### src/rtl/serial_subtractor_if.sv
// serial_subtractor_if: start/operand/result bundle for the bit-serial subtractor.
//   iStart  - start request          iData_a - minuend      iData_b - subtrahend
//   iB      - borrow-in              oData   - difference   oData_B - borrow-out
//   oBusy   - subtraction running    oDone   - one-cycle result-valid pulse
//   oOverflow (only with SERIAL_SUB_OVERFLOW_EN) - signed overflow of A - B - iB
// master: requester side (drives the i* signals); slave: the subtractor.
interface serial_subtractor_if #(parameter int WIDTH = 8);
    logic             iStart;
    logic [WIDTH-1:0] iData_a;
    logic [WIDTH-1:0] iData_b;
    logic             iB;
    logic [WIDTH-1:0] oData;
    logic             oData_B;
    logic             oBusy;
    logic             oDone;
`ifdef SERIAL_SUB_OVERFLOW_EN
    logic             oOverflow;
    modport master (output iStart, iData_a, iData_b, iB, input oData, oData_B, oBusy, oDone, oOverflow);
    modport slave  (input iStart, iData_a, iData_b, iB, output oData, oData_B, oBusy, oDone, oOverflow);
`else
    modport master (output iStart, iData_a, iData_b, iB, input oData, oData_B, oBusy, oDone);
    modport slave  (input iStart, iData_a, iData_b, iB, output oData, oData_B, oBusy, oDone);
`endif
endinterface

### src/rtl/serial_subtractor.sv
// serial_subtractor: bit-serial A - B - iB, LSB first, one full-subtractor cell plus a borrow flip-flop.
//   iClk   - clock, rising edge
//   iRst_n - asynchronous active-low reset
//   bus    - serial_subtractor_if.slave (start, operands, borrow-in, result, borrow-out, busy, done)
// Optional macro SERIAL_SUB_OVERFLOW_EN adds bus.oOverflow (signed overflow, registered with oData).
module serial_subtractor #(
    parameter int WIDTH = 8
) (
    input logic                iClk,
    input logic                iRst_n,
    serial_subtractor_if.slave bus
);
    localparam int CW = $clog2(WIDTH + 1);

    typedef enum logic [1:0] {IDLE, RUN, DONE} state_t;

    state_t           r_state;
    state_t           w_next;
    logic [WIDTH-1:0] r_a;
    logic [WIDTH-1:0] r_b;
    logic [WIDTH-1:0] r_res;
    logic [WIDTH-1:0] r_data;
    logic             r_data_b;
    logic             r_br;
    logic [CW-1:0]    r_cnt;
    logic             w_d;
    logic             w_br;
    logic             w_last;
    logic             w_accept;
`ifdef SERIAL_SUB_OVERFLOW_EN
    logic             r_ovf;
`endif

    assign w_d    = r_a[0] ^ r_b[0] ^ r_br;
    assign w_br   = (~r_a[0] & r_b[0]) | (~r_a[0] & r_br) | (r_b[0] & r_br);
    assign w_last = r_cnt == CW'(WIDTH - 1);
    // A start still pending in DONE is taken on the edge leaving DONE, giving WIDTH+1 cycle throughput.
    assign w_accept = (r_state == IDLE || r_state == DONE) && bus.iStart;

    always_comb begin
        w_next = r_state;
        if (w_accept)
            w_next = RUN;
        else if (r_state == RUN)
            w_next = w_last ? DONE : RUN;
        else if (r_state == DONE)
            w_next = IDLE;
    end

    always_ff @(posedge iClk or negedge iRst_n) begin
        if (!iRst_n)
            r_state <= IDLE;
        else
            r_state <= w_next;
    end

    always_ff @(posedge iClk or negedge iRst_n) begin
        if (!iRst_n) begin
            r_a      <= '0;
            r_b      <= '0;
            r_res    <= '0;
            r_data   <= '0;
            r_data_b <= 1'b0;
            r_br     <= 1'b0;
            r_cnt    <= '0;
`ifdef SERIAL_SUB_OVERFLOW_EN
            r_ovf    <= 1'b0;
`endif
        end else if (w_accept) begin
            r_a   <= bus.iData_a;
            r_b   <= bus.iData_b;
            r_br  <= bus.iB;
            r_cnt <= '0;
        end else if (r_state == RUN) begin
            r_a   <= r_a >> 1;
            r_b   <= r_b >> 1;
            r_br  <= w_br;
            r_res <= {w_d, r_res[WIDTH-1:1]};
            r_cnt <= r_cnt + CW'(1);
            if (w_last) begin
                r_data   <= {w_d, r_res[WIDTH-1:1]};
                r_data_b <= w_br;
`ifdef SERIAL_SUB_OVERFLOW_EN
                // On the last bit r_a[0]/r_b[0] hold the operand sign bits and w_d is the result sign.
                r_ovf    <= (r_a[0] != r_b[0]) && (w_d != r_a[0]);
`endif
            end
        end
    end

    assign bus.oData   = r_data;
    assign bus.oData_B = r_data_b;
    assign bus.oBusy   = r_state == RUN;
    assign bus.oDone   = r_state == DONE;
`ifdef SERIAL_SUB_OVERFLOW_EN
    assign bus.oOverflow = r_ovf;
`endif
endmodule

### src/flat_wrapper.sv
// flat-port wrapper written by rule: the top's interface ports become plain ports
module serial_subtractor_flat 
#(
    parameter int WIDTH = 8
)
  (iClk, iRst_n, bus_iStart, bus_iData_a, bus_iData_b, bus_iB, bus_oData, bus_oData_B, bus_oBusy, bus_oDone);
  serial_subtractor_if #(.WIDTH(WIDTH)) bus_i ();
  input logic iClk;
  input logic iRst_n;
  input wire logic [$bits(bus_i.iStart)-1:0] bus_iStart;
  input wire logic [$bits(bus_i.iData_a)-1:0] bus_iData_a;
  input wire logic [$bits(bus_i.iData_b)-1:0] bus_iData_b;
  input wire logic [$bits(bus_i.iB)-1:0] bus_iB;
  output wire logic [$bits(bus_i.oData)-1:0] bus_oData;
  output wire logic [$bits(bus_i.oData_B)-1:0] bus_oData_B;
  output wire logic [$bits(bus_i.oBusy)-1:0] bus_oBusy;
  output wire logic [$bits(bus_i.oDone)-1:0] bus_oDone;
  assign bus_i.iStart = bus_iStart;
  assign bus_i.iData_a = bus_iData_a;
  assign bus_i.iData_b = bus_iData_b;
  assign bus_i.iB = bus_iB;
  assign bus_oData = bus_i.oData;
  assign bus_oData_B = bus_i.oData_B;
  assign bus_oBusy = bus_i.oBusy;
  assign bus_oDone = bus_i.oDone;
  serial_subtractor #(.WIDTH(WIDTH)) u_core (.iClk(iClk), .iRst_n(iRst_n), .bus(bus_i));
endmodule
### config.mk
export PLATFORM = asap7
export DESIGN_NAME = serial_subtractor_flat
export DESIGN_NICKNAME = d
export VERILOG_FILES = /design/src/rtl/serial_subtractor_if.sv /design/src/rtl/serial_subtractor.sv /design/src/flat_wrapper.sv
export SDC_FILE = /design/constraint.sdc
export NUM_CORES = 1
export LEC_CHECK = 0
export BUFFER_PORTS_ARGS = -buffer_cell BUFx2_ASAP7_75t_R
export CAP_MARGIN = 10
export CELL_PAD_IN_SITES_DETAIL_PLACEMENT = 2
export CELL_PAD_IN_SITES_GLOBAL_PLACEMENT = 2
export CORE_ASPECT_RATIO = 1.25
export CORE_MARGIN = 1
export CORE_UTILIZATION = 40
export CORNER = TC
export DETAILED_ROUTE_END_ITERATION = 8
export PLACE_DENSITY_LB_ADDON = 0.1
export SYNTH_ARGS = -nofsm -noshare
export SYNTH_HDL_FRONTEND = slang
export SYNTH_SLANG_ARGS = --single-unit
export TNS_END_PERCENT = 10
### constraint.sdc
# times in ps, capacitances in fF
create_clock -name iClk -period 350 [get_ports iClk]
set_input_delay 0 -clock iClk [delete_from_list [all_inputs] [get_ports iClk]]
set_output_delay 0 -clock iClk [all_outputs]
set_load 0.5 [all_outputs]
---- After elaboration in Yosys (flattened, before gate mapping) ----
Index checks and enable logic that the tools add are counted.
cells by class
  $add $sub $neg .......................... 1
  equality and inequality tests ........... 3
  muxes and demuxes ....................... 12
  bitwise logic cells ..................... 9
  reductions and logical operators ........ 7
operators with widths
  cell                                                                    count
  8-bit 2-to-1 mux                                                        4
  2-bit 2-to-1 mux                                                        4
  4-bit 2-to-1 mux                                                        2
  4-bit by 1-bit adder with 4-bit output (second input constant)          1
  4-bit by 3-bit equality test with 1-bit output (second input constant)  1
  1-bit AND                                                               3
  3-bit AND reduction                                                     1
  3-bit nonzero test                                                      1
  2-bit by 1-bit equality test with 1-bit output (second input constant)  1
  2-bit equality test (second input constant)                             1
  2-bit zero test                                                         1
  1-bit 2-to-1 mux                                                        2
  1-bit inverter                                                          2
  1-bit OR                                                                2
  2-bit AND reduction                                                     1
  2-bit nonzero test                                                      1
  1-bit XOR                                                               2
  1-bit logical AND                                                       1
  1-bit logical OR                                                        1
storage, ports and cells
  register bits ........................... 40
  input bits .............................. 20
  output and inout bits ................... 11
  logic and storage cells ................. 40

---- Longest topological paths before layout ----
Gate-level depths: netlist of run 1.
  word-level depth ........................ 6
  depth in mapped cells ................... 6
  depth with buffers taken out ............ 4

---- Worst setup path after synthesis of run 1 ----
Ideal clock, no wire load.
  path kind ............................... reg2reg
  start ................................... reg u_core.r_cnt[0]
  end ..................................... reg u_core.r_data[0], in the netlist u_core.bus.oData[0]
  setup time .............................. 23.5 ps
  arrival time ............................ 197.0 ps
  required time ........................... 326.5 ps
  path slack .............................. 129.5 ps
  cell stages (with the launch flop) ...... 5
  buffers on the path ..................... 1
  period minus slack after synthesis ...... 220.5 ps
  cells stage by stage .................... DFFASRHQNx1 OR2x2 OR5x1 BUFx6f AOI21x1
on the way
  word-level cells in the longest chain between the ends .. 2
RTL lines
  item                                            line                     source
  start: declaration                              serial_subtractor.sv:25  logic [CW-1:0] r_cnt;
  start signal: assignment                        serial_subtractor.sv:79  r_cnt <= r_cnt + CW'(1);
  4-bit by 3-bit equality test with 1-bit output  serial_subtractor.sv:36  assign w_last = r_cnt == CW'(WIDTH - 1);
  3-bit AND reduction (no line)                   n/a
  end signal: assignment                          serial_subtractor.sv:81  r_data <= {w_d, r_res[WIDTH-1:1]};
  end: declaration                                serial_subtractor.sv:22  logic [WIDTH-1:0] r_data;
Every way passes these cells.
A chain may end at the register's enable or synchronous reset.

---- Worst setup path in the final report of run 1 ----
  start ................................... reg u_core.r_state[0]
  end ..................................... out bus_oBusy
on the way
  word-level cells in the longest chain between the ends .. 1
RTL lines
  item                                            line                     source
  start: declaration                              serial_subtractor.sv:17  state_t r_state;
  start signal: assignment                        serial_subtractor.sv:54  r_state <= w_next;
  2-bit by 1-bit equality test with 1-bit output  serial_subtractor.sv:93  assign bus.oBusy = r_state == RUN;
  end: declaration                                flat_wrapper.sv:16       output wire logic [$bits(bus_i.oBusy)-1:0] bus_oBusy;
Every way passes these cells.

==> run metrics, run 1 <==
worst-margin pin slew 169 ps; CTS tree done; ys async rst share 100%; Die H 11.2 um; Slew Limit Fails 0; drt drc 0; P_leak 0.0213 uW; final antenna-violating net count 0; CP top delay family flip-flops; Achievable Freq 3.07 GHz; CTS max path bufs 2; Die Wd 9.38 um; Crit path largest cell delay 112 ps; M3 WL post-DR 358 um; Synth Register Bits 39; period utilisation layout 93.2%; Sink Count 39; io pins 31; CP Max Fanout 21; sequential fraction of the synthesis area 54.3%; number of global-route vias before repair 2148; Detailed Routing Iterations Pass 1 4; status completed; final hold viol count 0; Worst-path clk slew 36 ps; GPL Wtd Cong 0.513; Inserted Diodes 0; unrepaired setup endpoints after global routing false; Cell Rows 33; FF+latch area 14.8 um2; post-DR vias/cell 6.01; clock skew 4.99 ps; Routed M2 length 215 um; top_reg_cell synth DFFASRHQNx1; HP Class primary input to asynchronous set/reset pin; vias 2042; IO buf count 30; FILL cells 460; Setup WS pre-CTS 73.6 ps; Setup Crit Path Kind flop to output port; Post-CTS Repair Setup Buffers 0; M4 wire length 29 um; Avg Cell Area, Syn 0.160 um2; Initial DRC Count 76; core area 65.4 um2; Slowest-stage cell, CP DFFASRHQNx1; clock period minus worst slack 326 ps; most common cell after layout, fill and taps aside BUFx2; drt wl/cell 1.85 um; post-route setup slack 23.8 ps; YS warnings 1; Final TNS setup 0 ps; area grow syn2layout 30.9%; first-pass GRT wire length 1040 um; Post-Synthesis Cells 170; Critical Path Sink Type output port; H-tree depth 2; post-synthesis simple-gate area fraction 14.1%; Worst-Skew Late Latency 54 ps; CTS root buf BUFx2; DP Wirelength 420 um; largest net degree at the start of global routing 40; NumNets Final 294; adder-cell share of the synthesized area 0.750%; pwr dens 17300 mW/mm2; number of buffers and inverters on the critical path 3; WP data arrival 326 ps; Peak VDD IR 0.00369 V; max-cap violations 0; max_slew headroom 47.1%; xor-xnor portion of the synthesized cell area 0%; Critical Path, Cell by Cell INVx3 -> NAND2x2 -> INVx4 -> BUFx2; post-synthesis compound-gate area fraction 20.5%; largest family of logic cells by synthesized area compound AO/OA/AOI/OAI gates; CTS buffer count 5; die area 105 um2; Starting Density 41.6%; GRT Overall Usage 7.84%; WL final 630 um; share of layout cells above drive strength 1 32.5%; Synth cell types 27; Startpoint Class flop; Worst Path Required 350 ps; most frequent cells in the layout BUFx2, DFFASRHQNx1, TIEHIx1; GRT Residual Overflow 0; Netlist Area Pre-Place 27.2 um2; multi-input logic area 9.62 um2; Setup violations, final 0
[cells by family (layout without fill, tap and decap cells)]
family                   count (synthesis)  after routing
flip-flops                              39             39
AND/OR/NAND/NOR                         39             39
other                                    1             39
adder cells (fa/ha/maj)                  1              1
buffers and inverters                   47            113
AO/OA/AOI/OAI                           43             43
[power breakdown]
group | internal, uW | switching, uW
Clock | 37.2 | 44.0
Sequential | 208 | 48.2
Combinational | 124 | 155
[path summary, 6_finish.rpt]
kind	start	end	slack, ps	cells past startpoint
worst min register to register	u_core.bus.oData_B$_DFFE_PN0P_	u_core.bus.oData_B$_DFFE_PN0P_	56	1
worst max-delay path	u_core.r_state[0]$_DFFE_PN0P_	bus_oBusy	24	4
worst max register to register	u_core.r_state[0]$_DFFE_PN0P_	u_core.r_a[3]$_DFFE_PN0P_	65	4
max in group asynchronous	iRst_n	u_core.r_state[0]$_DFFE_PN0P_	309	3
worst min-delay path	iRst_n	u_core.r_a[4]$_DFFE_PN0P_	1	3
min in group iClk	bus_iStart	u_core.r_cnt[2]$_DFFE_PN0P_	9	3
[registers in the layout (all words and copies together) (netlist names)]
signal,cells
u_core.bus.oData,8
u_core.bus.oData_B,1
u_core.r_a,8
u_core.r_res,7
u_core.r_state,2
u_core.r_br,1
u_core.r_cnt,4
u_core.r_b,8
[tightest hold or removal path: cells and delay by family]
kind | cells | cell delay (ps)
buffers and inverters | 3 | 100
[stage by stage]
stage / hold WS [ps] / power (uW) / cell area (um2) / std cells / util [%]
global placement: 28.1 / 520 / 32.0 / 293 / 48.8
finish: 1.50 / 617 / 35.6 / 340 / 54.4
detailed placement: 28.3 / 531 / 32.0 / 293 / 48.8
global route: 5.52 / 641 / 35.6 / 340 / 54.4
floorplan: -21.2 / 492 / 28.9 / 208 / -
CTS: 5.82 / 618 / 35.6 / 340 / 54.4
[cell usage after synthesis, types with 2 or more instances]
master | n | area share, %
OA21x2 | 2 | 0.75
OAI21x1 | 2 | 0.86
DFFASRHQNx1 | 39 | 54
INVx1 | 32 | 5.1
BUFx2 | 7 | 1.9
AOI21x1 | 14 | 6.0
AO32x1 | 2 | 0.86
BUFx6f | 3 | 1.6
BUFx3 | 3 | 0.96
AO221x1 | 15 | 8.0
AND5x1 | 9 | 3.9
AND3x1 | 24 | 7.7
AO21x1 | 4 | 1.3
[layout make-up]
cell class              count  share of cell area [%]
flip-flops and latches     39                    41.5
multi-input cells          83                    27.0
repair buffers             71                    14.6
well taps                  66                    5.40
tie cells                  39                    4.79
inverters                  34                    4.38
clock buffers               7                    2.09
clock inverters             1                   0.205
[metal layers]
layer  GRT usage, %  part of all wire, %  up-vias
M7                0                    0        -
M2             14.7                   34     1168
M5             2.99                  4.3        0
M4             1.67                  4.6       31
M3             18.4                   57       81
M1                -                    -      762
M6                0                    0        0
[repair_timing]
item	4_1_cts	5_1_grt
setup endpoints to repair	0	0
resized for setup	0	0
hold buffers	39	0
endpoints found under the hold margin	59	0
No activity file was read; power rests on OpenSTA's default activity.
==> run 2, diff against run 1 <==
Settings changed: CORE_UTILIZATION 40 to 42.
==> run 2 against run 1 <==
Net effect:
- count of clock-buffer cells in the layout shrank 1
- setup slack improved by 19 ps
- via count rose by 2.7%
- total power decreased by 1.7%
- sequential power hardly changed
- global-route usage increased by 0.99 points
- hold slack worse by 1.0 ps
==> run metrics, run 2 (synthesis results as in run 1) <==
most common cell after layout, fill and taps aside BUFx2 (unchanged); Inserted Diodes 0 (unchanged); final hold viol count 0 (unchanged); FILL cells 439 (was 460); multi-input logic area 9.62 um2 (unchanged); Post-CTS Repair Setup Buffers 0 (unchanged); Cell Rows 33 (unchanged); Critical Path, Cell by Cell INVx3 -> NAND2x2 -> INVx4 -> BUFx2 (unchanged); Worst-Skew Late Latency 55 ps (was 54 ps); DP Wirelength 413 um (was 420 um); WL final 691 um (was 630 um); drt wl/cell 2.03 um (was 1.85 um); GRT Residual Overflow 0 (unchanged); Routed M2 length 228 um (was 215 um); Slowest-stage cell, CP DFFASRHQNx1 (unchanged); final antenna-violating net count 0 (unchanged); Initial DRC Count 67 (was 76); M4 wire length 38 um (was 29 um); HP Class primary input to asynchronous set/reset pin (unchanged); Worst R2R End u_core.r_b[7]$_DFFE_PN0P_ (was u_core.r_a[3]$_DFFE_PN0P_); most frequent cells in the layout BUFx2, DFFASRHQNx1, TIEHIx1 (unchanged); Finished Core Util 55.9% (was 54.4%); clock skew 6.69 ps (was 4.99 ps); GRT Overall Usage 8.83% (was 7.84%); share of layout cells above drive strength 1 32.7% (was 32.5%); H-tree depth 2 (unchanged); Detailed Routing Iterations Pass 1 4 (unchanged); pwr dens 17100 mW/mm2 (was 17300 mW/mm2); M3 WL post-DR 404 um (was 358 um); placed instance area 32.0 um2 (about the same); Setup violations, final 0 (unchanged); Slew Limit Fails 0 (unchanged); Post-CTS Hold Buffers 39 (unchanged); status completed (unchanged); area grow syn2layout 30.3% (was 30.9%); drt drc 0 (unchanged); Final TNS setup 0 ps (unchanged); Critical Path Sink Type output port (unchanged); first-pass GRT wire length 1120 um (was 1040 um); Die H 11 um (was 11.2 um); Setup Crit Path Kind flop to output port (unchanged); number of buffers and inverters on the critical path 3 (unchanged); WP data arrival 307 ps (was 326 ps); max-cap violations 0 (unchanged); Starting Density 42.9% (was 41.6%); CTS root buf BUFx2 (unchanged); Startpoint Class flop (unchanged); Setup WS pre-CTS 87.1 ps (was 73.6 ps); die area 101 um2 (was 105 um2); CP Max Fanout 16 (was 21); P_leak 0.0211 uW (was 0.0213 uW); IO buf count 30 (unchanged); Worst Path Required 350 ps (about the same); NumNets Final 295 (was 294); clock period minus worst slack 307 ps (was 326 ps); Crit path largest cell delay 113 ps (was 112 ps); flop2flop setup slack 70 ps (was 65 ps); GPL Wtd Cong 0.509 (was 0.513); CP top delay family flip-flops (unchanged); period utilisation layout 87.8% (was 93.2%); FF-to-FF path depth 4 (unchanged); Sink Count 39 (unchanged); vias 2097 (was 2042); CTS buffer count 5 (unchanged); CTS max path bufs 2 (unchanged); DR top layer M5 (unchanged); post-route setup slack 42.6 ps (was 23.8 ps); Die Wd 9.20 um (was 9.38 um); FF-to-FF Start u_core.r_state[0]$_DFFE_PN0P_ (unchanged); Final Instance Area 35.5 um2 (was 35.6 um2); io pins 31 (unchanged); final hold slack 0.505 ps (was 1.50 ps); largest net degree at the start of global routing 40 (unchanged); unrepaired setup endpoints after global routing false (unchanged); post-DR vias/cell 6.15 (was 6.01); Peak VDD IR 0.00328 V (was 0.00369 V); number of global-route vias before repair 2176 (was 2148); Achievable Freq 3.25 GHz (was 3.07 GHz); FF+latch area 14.8 um2 (unchanged); core area 63.5 um2 (was 65.4 um2); CTS tree done (unchanged); max_slew headroom 44.4% (was 47.1%); Post-CTS Resized 0 (unchanged); worst-margin pin slew 178 ps (was 169 ps); Worst-path clk slew 37 ps (was 36 ps)
-- run 2: cell types whose count changed in the layout (fill, tap and decap cells not counted) --
cell | before | now
BUFx3 | 2 | 3
BUFx10 | 1 | 0
BUFx2 | 74 | 75
BUFx8 | 1 | 0
INVx3 | 2 | 3
-- run 2: power breakdown --
| part | total (uW) | leakage (uW) | switching [uW] | internal (uW) |
|---|---|---|---|---|
| Clock | 63.5 | 0.000563 | 43.8 | 19.7 |
| Sequential | 259 | 0.00667 | 50.7 | 208 |
| Combinational | 284 | 0.0138 | 158 | 126 |
| Total | 606 | 0.0211 | 252 | 354 |
-- run 2: cell type report --
cell class	instances	area share (%)
Clock buffer	6	1.23
Clock inverter	2	0.411
Inverter	34	4.40
Multi-Input combinational cell	83	27.1
Sequential cell	39	41.7
Tap cell	66	5.43
Tie cell	39	4.81
Timing Repair Buffer	72	14.9
-- run 2: routing by layer --
layer | vias up | global-route usage, %
M2 | 1203 | 16.9
M7 | - | 0
M4 | 25 | 1.95
M6 | 0 | 0
M5 | 0 | 2.41
M3 | 105 | 21.1
M1 | 764 | -
-- run 2: worst min-delay path, delay by kind of cell --
kind,cells,cell delay (ps)
buffers and inverters,3,99
-- run 2: through the flow --
step                instances  power [uW]
global placement          294         521
CTS                       341         603
finish                    341         606
global route              341         630
floorplan                 208         492
detailed placement        294         533
-- run 2: how the worst max path moves through the flow --
stage | startpoint | cells past startpoint | end | slack, ps
global route | u_core.r_state[0]$_DFFE_PN0P_ | 4 | bus_oBusy | 28
finish | u_core.r_state[0]$_DFFE_PN0P_ | 4 | bus_oBusy | 43
global placement | u_core.r_state[0]$_DFFE_PN0P_ | 2 | u_core.bus.oData[0]$_DFFE_PN0P_ | 94
CTS | u_core.r_state[0]$_DFFE_PN0P_ | 4 | bus_oBusy | 50
detailed placement | u_core.r_state[0]$_DFFE_PN0P_ | 4 | u_core.r_b[3]$_DFFE_PN0P_ | 87
floorplan | u_core.r_cnt[0]$_DFFE_PN0P_ | 4 | u_core.bus.oData[0]$_DFFE_PN0P_ | 129
